### src/rtl/if_fd_stage.sv
// Instruction fetch stage: owns the PC, drives a 1-cycle-latency instruction memory and the IF/ID register.
// Optional FETCH_PERF_CNT_EN adds stall_cnt / flush_cnt event counters.
module if_fd_stage #(
  parameter int unsigned      XLEN     = 32,
  parameter logic [XLEN-1:0]  RESET_PC = 32'h0000_0000,
  parameter logic [31:0]      NOP_INST = 32'h0000_0013
) (
  input  logic            clk,
  input  logic            rstn,
  input  logic            PC_EN_IF,
  input  logic            reg_FD_EN,
  input  logic            reg_FD_stall,
  input  logic            reg_FD_flush,
  input  logic            Branch_ID,
  input  logic [XLEN-1:0] PC_branch_ID,
  output logic [XLEN-1:0] imem_addr,
  input  logic [31:0]     imem_rdata,
  output logic [XLEN-1:0] PC_IF,
  output logic [XLEN-1:0] PC_ID,
  output logic [31:0]     inst_ID,
  output logic            valid_ID
`ifdef FETCH_PERF_CNT_EN
  ,
  output logic [31:0]     stall_cnt,
  output logic [31:0]     flush_cnt
`endif
);

  logic            hold_en;
  logic [XLEN-1:0] pc_if_q, pc_if_d;
  logic [XLEN-1:0] pc_id_q, pc_id_d;
  logic            valid_id_q, valid_id_d;
  logic            hold_q, hold_d;
  logic [31:0]     inst_buf_q, inst_buf_d;

  assign hold_en = reg_FD_stall | ~reg_FD_EN;

  always_comb begin
    pc_if_d = pc_if_q;
    if (PC_EN_IF) begin
      pc_if_d = Branch_ID ? PC_branch_ID : pc_if_q + XLEN'(4);
    end
  end

  // Hold wins over flush: the branch is resolved again once the stall clears.
  always_comb begin
    pc_id_d    = pc_id_q;
    valid_id_d = valid_id_q;
    if (!hold_en) begin
      pc_id_d    = pc_if_q;
      valid_id_d = ~reg_FD_flush;
    end
  end

  // The memory re-reads the held PC during a stall, so capture the ID word on the first hold edge only.
  always_comb begin
    hold_d     = hold_q;
    inst_buf_d = inst_buf_q;
    if (hold_en) begin
      if (!hold_q) begin
        inst_buf_d = imem_rdata;
        hold_d     = 1'b1;
      end
    end else begin
      hold_d = 1'b0;
    end
  end

  always_ff @(posedge clk or negedge rstn) begin
    if (!rstn) begin
      pc_if_q    <= RESET_PC;
      pc_id_q    <= RESET_PC;
      valid_id_q <= 1'b0;
      hold_q     <= 1'b0;
      inst_buf_q <= NOP_INST;
    end else begin
      pc_if_q    <= pc_if_d;
      pc_id_q    <= pc_id_d;
      valid_id_q <= valid_id_d;
      hold_q     <= hold_d;
      inst_buf_q <= inst_buf_d;
    end
  end

  assign imem_addr = pc_if_q;
  assign PC_IF     = pc_if_q;
  assign PC_ID     = pc_id_q;
  assign valid_ID  = valid_id_q;

  always_comb begin
    inst_ID = imem_rdata;
    if (!valid_id_q) begin
      inst_ID = NOP_INST;
    end else if (hold_q) begin
      inst_ID = inst_buf_q;
    end
  end

`ifdef FETCH_PERF_CNT_EN
  logic [31:0] stall_cnt_q, stall_cnt_d;
  logic [31:0] flush_cnt_q, flush_cnt_d;

  always_comb begin
    stall_cnt_d = stall_cnt_q;
    flush_cnt_d = flush_cnt_q;
    if (hold_en) begin
      stall_cnt_d = stall_cnt_q + 32'd1;
    end else if (reg_FD_flush) begin
      flush_cnt_d = flush_cnt_q + 32'd1;
    end
  end

  always_ff @(posedge clk or negedge rstn) begin
    if (!rstn) begin
      stall_cnt_q <= 32'd0;
      flush_cnt_q <= 32'd0;
    end else begin
      stall_cnt_q <= stall_cnt_d;
      flush_cnt_q <= flush_cnt_d;
    end
  end

  assign stall_cnt = stall_cnt_q;
  assign flush_cnt = flush_cnt_q;
`endif

endmodule

### config.mk
export PLATFORM = ihp-sg13g2
export DESIGN_NAME = if_fd_stage
export DESIGN_NICKNAME = d
export VERILOG_FILES = /design/src/rtl/if_fd_stage.sv
export SDC_FILE = /design/constraint.sdc
export NUM_CORES = 1
export LEC_CHECK = 0
export ABC_AREA = 1
export BUFFER_PORTS_ARGS = -buffer_cell sg13g2_buf_2
export CAP_MARGIN = 5
export CORE_MARGIN = 20
export CORE_UTILIZATION = 55
export CTS_CLUSTER_DIAMETER = 60
export DETAILED_ROUTE_END_ITERATION = 6
export PLACE_DENSITY = 0.85
export SLEW_MARGIN = 20
export SYNTH_ARGS = -nofsm -noshare
export SYNTH_HDL_FRONTEND = slang
export SYNTH_SLANG_ARGS = --single-unit
export TNS_END_PERCENT = 100
### constraint.sdc
create_clock -name clk -period 4.73 [get_ports clk]
set_clock_uncertainty 0.2 [all_clocks]
set_input_delay 0.473 -clock clk [delete_from_list [all_inputs] [get_ports clk]]
set_output_delay 0.473 -clock clk [all_outputs]
set_load 0.01 [all_outputs]
==> impl_metrics.py, run 1 <==
metrics = {
    "drt": {
        "routedWlPerCell_um": 26.06,
        "num_vias": 4599,
        "drt-vias-per-instance": 5.727,
        "dr_wl_metal3_mm": 9.152,
        "drt_iter0_drc": 194,
        "dr.pass1.iters": 4,
        "drt-metal2-wl_mm": 11.34,
        "drc_errors": 0,
        "wl_metal4_um": 435,
        "ant_nets": 0,
        "drt_wl_total_mm": 20.93,
    },
    "worst_hold_path": {
        "hold_path_class": "in -> reg",
    },
    "sta": {
        "holdWs_ns": 0.08187,
        "setup_ws_ns": 1.630,
        "post-route-period-util_pct": 65.53,
        "min_period_ns": 3.100,
        "drv_fanout": 1,
        "hold_viol": 0,
        "slew_viol_final": 0,
        "tightest_slew_ns": 0.3531,
        "relSlewSlack_pct": 85.92,
        "finalSetupViolations": 0,
        "rsz0062_at_grt": "false",
        "setup_tns_ns": 0,
        "max_freq_ghz": 0.3226,
    },
    "pwr": {
        "seqPwrFrac_pct": 60.9,
        "clkPwrFrac_pct": 21.8,
        "ir_drop_uv": 3492,
        "sw_frac_of_total_pct": 22.16,
        "p_leak_nw": 331.0,
        "power.density_nw_per_um2": 197.2,
        "p_total_mw": 2.170,
        "power_switching_mw": 0.4809,
        "p_int_mw": 1.689,
        "power_frac_comb_pct": 17.4,
    },
    "worst_setup_path": {
        "cp-start-kind": "flip-flop",
        "arrival_ns": 3.11,
        "cp-endpoint": "PC_IF[31]",
        "reg2reg_depth": 14,
        "critical_path.max_fanout": 5,
        "cp-end-kind": "flip-flop",
        "ff2ff_setup_slack_ns": 1.63,
        "crit_type": "reg -> reg",
        "r2r-start": "PC_IF[2]",
        "worstSetupStartpoint": "PC_IF[2]",
        "required_ns": 4.74,
        "r2r_end": "PC_IF[31]",
    },
    "clocking": {
        "ctsLongestPathBuffers": 2,
        "insertion_delay_ns": 0.33,
        "root_buffer": "buf_4",
        "cts_tree": "built",
        "htree_levels": 4,
        "clock-sinks": 98,
        "cts_resized": 0,
        "cts_setup_buffers": 0,
        "clk_pin_slew_worst_paths_ns": 0.04,
        "cts_hold_buf": 0,
        "numCtsBuffers": 17,
    },
    "run": {
        "drv_cap": 0,
    },
    "die": {
        "die_w_um": 166.8,
        "io_pins": 200,
        "start_util_pct": 57.88,
        "fp.dieArea_um2": 27810,
        "taps": 0,
        "rows": 32,
        "coreArea_um2": 15270,
        "die_h_um": 166.8,
    },
    "grt": {
        "use_metal2_pct": 25.51,
        "grt_use_metal3_pct": 15.19,
        "gr-usage-all-layers_pct": 9.882,
        "overflow": 0,
        "antenna_found_initial": 0,
        "grt_pass1_vias": 4723,
        "busiest_layer": "Metal2",
        "grt_max_degree": 17,
        "grt_pass1_wl_mm": 32.06,
        "use_metal4_pct": 0,
    },
    "synth": {
        "ys_ff_latch": 98,
        "synth_top_area_share_pct": 54.33,
        "synth_top_area_cell": "dfrbpq_1",
        "synth_common_cells": "dfrbpq_1, nor2_1, nand2_1",
        "synth_area_um2": 8838,
        "synth.avg_cell_area_um2": 15.24,
        "syn-instance-count": 580,
        "ys_types": 21,
        "seq_area_frac_synth_pct": 54.33,
        "yosys_warnings": 1,
        "ys.flop_type": "dfrbpq_1",
        "synth_area_leaders": "dfrbpq_1, nor2_1, a21oi_1, nand2_1, buf_1",
        "synth.most_common_cell": "dfrbpq_1",
        "syn_nets": 651,
    },
    "placement": {
        "place_area_um2": 10540,
        "routabilityCongestion": 0.6226,
        "dp_hpwl_mm": 17.40,
        "port_buffers": 199,
        "pre_cts_slack_ns": 1.746,
        "dp_cells": 772,
    },
    "cells_and_area": {
        "antenna_cells": 0,
        "final_cells": 803,
        "nFillCells": 751,
        "drive_above_1_share_pct": 28.27,
        "register_area_um2": 4801,
        "multi_input_area_um2": 3270,
        "finalNetCount": 862,
        "final_util_pct": 72.07,
        "postLayoutCellArea_um2": 11000,
        "area_growth_syn_to_layout_pct": 24.51,
    },
    "outcome": {
        "status": "finished, violations left",
        "violations": "fanout limit",
    },
}
==> worst max-delay path: stages (launching register included) <==
cell and delay [ns]:
dfrbpq_1 0.23, nand3_1 0.18, nor3_2 0.18, nand4_1 0.28, nor3_2 0.19, nand4_1 0.25
nor3_2 0.19, nand4_1 0.26, nor3_2 0.18, nand4_1 0.28, nor3_2 0.17, nand3_1 0.15
nand2_1 0.09, nand3_1 0.10, nand2_1 0.05
==> registers in the layout (all words and copies together) (netlist names) <==
register and count:
valid_ID 1, PC_IF 32, inst_buf_q 32, hold_q 1, PC_ID 32
==> power by group through the flow <==
stage	Combinational, mW	Sequential, mW	Clock, mW
6_report	0.377	1.32	0.472
3_3_place_gp	0.370	1.32	0
4_1_cts	0.382	1.32	0.480
3_5_place_dp	0.380	1.33	0
2_1_floorplan	0.173	1.33	0
5_1_grt	0.416	1.33	0.510
==> cell usage in the layout (no fill, tap or decap), types with 5 or more instances in the layout <==
master	count
nand4_1	5
buf_2	199
o21ai_1	34
nor2_1	95
nor3_2	5
dfrbpq_1	98
a21oi_1	61
inv_1	58
nand3_1	32
nand2b_1	29
mux2_1	7
a22oi_1	29
buf_8	16
buf_1	57
nand2_1	67
==> per-layer routing <==
metal   share of wire (%)  vias to the layer above
Metal5                  0                        -
Metal4                2.1                        0
Metal3                 44                       81
Metal2                 54                     2123
Metal1                  -                     2395
==> cells by family (layout without fill, tap and decap cells) <==
group           after synthesis  in the layout  share of synthesized area [%]
compound gates              124            124                          13.31
buf+inv                     109            332                          8.685
flops                        98             98                          54.33
mux                           8              8                          1.663
simple gates                241            241                          22.01
==> worst min-delay path by stage <==
stage,start,to,slack [ns],cells past startpoint
3_5_place_dp,PC_ID[16],PC_ID[16],0.09,2
2_1_floorplan,inst_buf_q[10],inst_buf_q[10],0.08,2
6_report,reg_FD_flush,valid_ID,0.08,2
4_1_cts,reg_FD_flush,valid_ID,0.06,2
5_1_grt,reg_FD_flush,valid_ID,0.06,2
3_3_place_gp,PC_ID[23],PC_ID[23],0.09,2
==> layout make-up <==
| cell class | instances | area share, % |
|---|---|---|
| Inverter | 45 | 2.242 |
| Timing Repair Buffer | 256 | 20.16 |
| Clock buffer | 17 | 3.561 |
| Sequential cell | 98 | 43.63 |
| Multi-Input combinational cell | 373 | 29.71 |
| Clock inverter | 14 | 0.6925 |
No activity file was read; power rests on OpenSTA's default activity.
==> run 2, diff against run 1 <==
- ABC_AREA: 1 -> 0
- CORE_UTILIZATION: 55 -> 46
- PLACE_DENSITY: 0.85 -> 0.75
- clock period: 4.73 -> 2.66 ns (I/O delays scaled with it)
==> run 2 against run 1 <==
Net effect: the flow still finishes with violations (fanout limit); register-to-register slack got worse by 0.80 ns; cell area up 14%; final cell count is 1.6% lower; clock-buffer cell count unchanged; first-iteration DRC count up 4.6%; largest cell class unchanged.
==> impl_metrics.py, run 2 <==
metrics = {
    "pwr": {
        "clkPwrFrac_pct": 30.2,
        "seqPwrFrac_pct": 53.0,
        "p_leak_nw": 527.5,
        "power.density_nw_per_um2": 361.0,
        "p_int_mw": 3.589,
        "sw_frac_of_total_pct": 20.80,
        "power_frac_comb_pct": 16.9,
        "ir_drop_uv": 2541,
        "power_switching_mw": 0.9429,
        "p_total_mw": 4.532,
    },
    "sta": {
        "setup_tns_ns": 0,
        "max_freq_ghz": 0.5461,
        "finalSetupViolations": 0,
        "hold_viol": 0,
        "slew_viol_final": 0,
        "rsz0062_at_grt": "false",
        "drv_fanout": 1,
        "post-route-period-util_pct": 68.84,
        "min_period_ns": 1.831,
        "tightest_slew_ns": 0.4066,
        "relSlewSlack_pct": 83.79,
    },
    "cells_and_area": {
        "register_area_um2": 4801,
        "antenna_cells": 0,
        "drive_above_1_share_pct": 27.97,
        "multi_input_area_um2": 3810,
        "area_growth_syn_to_layout_pct": 35.85,
        "final_cell_mix": "buf_2, dfrbpq_1, mux2_1, buf_1, o21ai_1",
        "final_common_cell": "buf_2",
        "postLayoutCellArea_um2": 12560,
        "nFillCells": 890,
        "finalNetCount": 849,
    },
    "worst_setup_path": {
        "r2r_end": "PC_IF[29]",
        "r2r-start": "PC_IF[11]",
        "cp-end-kind": "flip-flop",
        "cp_slowest_cell": "or4_1",
        "path_cells": "nand3_1, or4_1, nor4_2, buf_1, a21oi_2, nor4_2",
        "critPathMaxStageDelay_ns": 0.34,
        "cp-start-kind": "flip-flop",
        "critical_path.max_fanout": 8,
        "crit_type": "reg -> reg",
        "reg2reg_depth": 6,
        "required_ns": 2.62,
        "crit_top_cell": "nor4_2",
        "arrival_ns": 1.79,
        "ff2ff_setup_slack_ns": 0.83,
    },
    "drt": {
        "drt_iter0_drc": 203,
        "drt-vias-per-instance": 5.977,
        "routedWlPerCell_um": 29.26,
        "drc_errors": 0,
        "dr.pass1.iters": 4,
        "ant_nets": 0,
        "drt_wl_total_mm": 23.12,
        "num_vias": 4722,
    },
    "grt": {
        "grt_max_degree": 17,
        "grt_pass1_vias": 4885,
        "grt_pass1_wl_mm": 34.85,
        "antenna_found_initial": 0,
        "gr-usage-all-layers_pct": 9.195,
        "overflow": 0,
    },
    "run": {
        "drv_cap": 0,
    },
    "clocking": {
        "cts_resized": 0,
        "cts_tree": "built",
        "clk_pin_slew_worst_paths_ns": 0.03,
        "root_buffer": "buf_8",
        "ctsLongestPathBuffers": 2,
        "numCtsBuffers": 17,
        "clock-sinks": 98,
        "insertion_delay_ns": 0.29,
        "htree_levels": 4,
    },
    "synth": {
        "synth_common_cells": "dfrbpq_1, mux2_1, buf_1",
        "synth_top_area_share_pct": 51.95,
        "synth.avg_cell_area_um2": 17.71,
        "ys_ff_latch": 98,
        "ys.flop_type": "dfrbpq_1",
        "seq_area_frac_synth_pct": 51.95,
        "ys_types": 28,
        "synth_area_um2": 9243,
        "syn-instance-count": 522,
        "synth_top_area_cell": "dfrbpq_1",
        "synth_area_leaders": "dfrbpq_1, mux2_1, o21ai_1, buf_1, and2_1",
        "yosys_warnings": 1,
        "synth.most_common_cell": "dfrbpq_1",
        "syn_nets": 593,
    },
    "placement": {
        "routabilityCongestion": 0.6016,
        "port_buffers": 199,
        "dp_hpwl_mm": 18.02,
        "place_area_um2": 10960,
    },
    "die": {
        "fp.dieArea_um2": 33030,
        "taps": 0,
        "die_h_um": 181.8,
        "coreArea_um2": 19200,
        "die_w_um": 181.8,
        "rows": 36,
        "start_util_pct": 48.13,
        "io_pins": 200,
    },
    "worst_hold_path": {
        "min-delay-start": "PC_branch_ID[21]",
        "holdPathStages": 3,
        "hold_path_class": "in -> reg",
        "hold_path_end": "PC_IF[21]",
    },
    "outcome": {
        "status": "finished, violations left",
        "violations": "fanout limit",
    },
}
## run 2: metal layers
metal | GRT usage, % | wire length [um] | vias up
Metal1 | - | - | 2394
Metal3 | 15.04 | 10730 | 108
Metal5 | 0 | 0 | -
Metal4 | 0 | 395 | 0
Metal2 | 22.58 | 11990 | 2220
## run 2: cells by family after synthesis
logic type	synth area share (%)
simple gates	15.08
compound gates	11.22
flops	51.95
buf+inv	6.832
mux	14.92
## run 2: power by group through the flow
stage	Combinational, mW	Sequential, mW	Clock (mW)
5_1_grt	0.835	2.42	1.44
6_report	0.766	2.40	1.37
2_1_floorplan	0.362	2.41	0
3_5_place_dp	0.725	2.41	0
4_1_cts	0.770	2.40	1.39
3_3_place_gp	0.712	2.40	0
## run 2: worst max-delay path by stage
stage               startpoint        end  slack [ns]  cells after the start
floorplan            PC_IF[11]  PC_IF[29]        1.08                      7
global placement     PC_IF[11]  PC_IF[29]        0.92                      6
detailed placement   PC_IF[14]  PC_IF[29]        0.85                      6
CTS                  PC_IF[14]  PC_IF[29]        0.83                      6
global route         PC_IF[14]  PC_IF[29]        0.68                      6
finish               PC_IF[11]  PC_IF[29]        0.83                      6
## run 2: layout make-up
cell class	count	area share (%)
repair buffers	306	23.97
clock buffers	17	5.968
inverters	20	0.8671
clock inverters	14	0.6069
multi-input cells	335	30.35
flip-flops and latches	98	38.24
## run 2: repair_timing
| item | 4_1_cts | 5_1_grt |
|---|---|---|
| hold buffers | 47 | 0 |
| hold endpoints to repair | 47 | 0 |
| setup buffers | 0 | 0 |
## run 2: through the flow
step                instances  worst slack, ns  hold WS (ns)  utilization, %
floorplan                 522            1.078       0.08145               -
global placement          712           0.9151       0.07126           57.09
detailed placement        712           0.8523       0.07619           57.09
CTS                       790           0.8282      0.005483           65.38
global route              790           0.6849      0.005376           65.38
finish                    790           0.8287       0.01575           65.38
## run 2: worst max-delay path, delay by kind of cell, from the launching register on
kind	cells	cell delay, ns
AO/OA/AOI/OAI	1	0.10
buffers and inverters	1	0.21
flip-flops	1	0.23
AND/OR/NAND/NOR	4	0.96
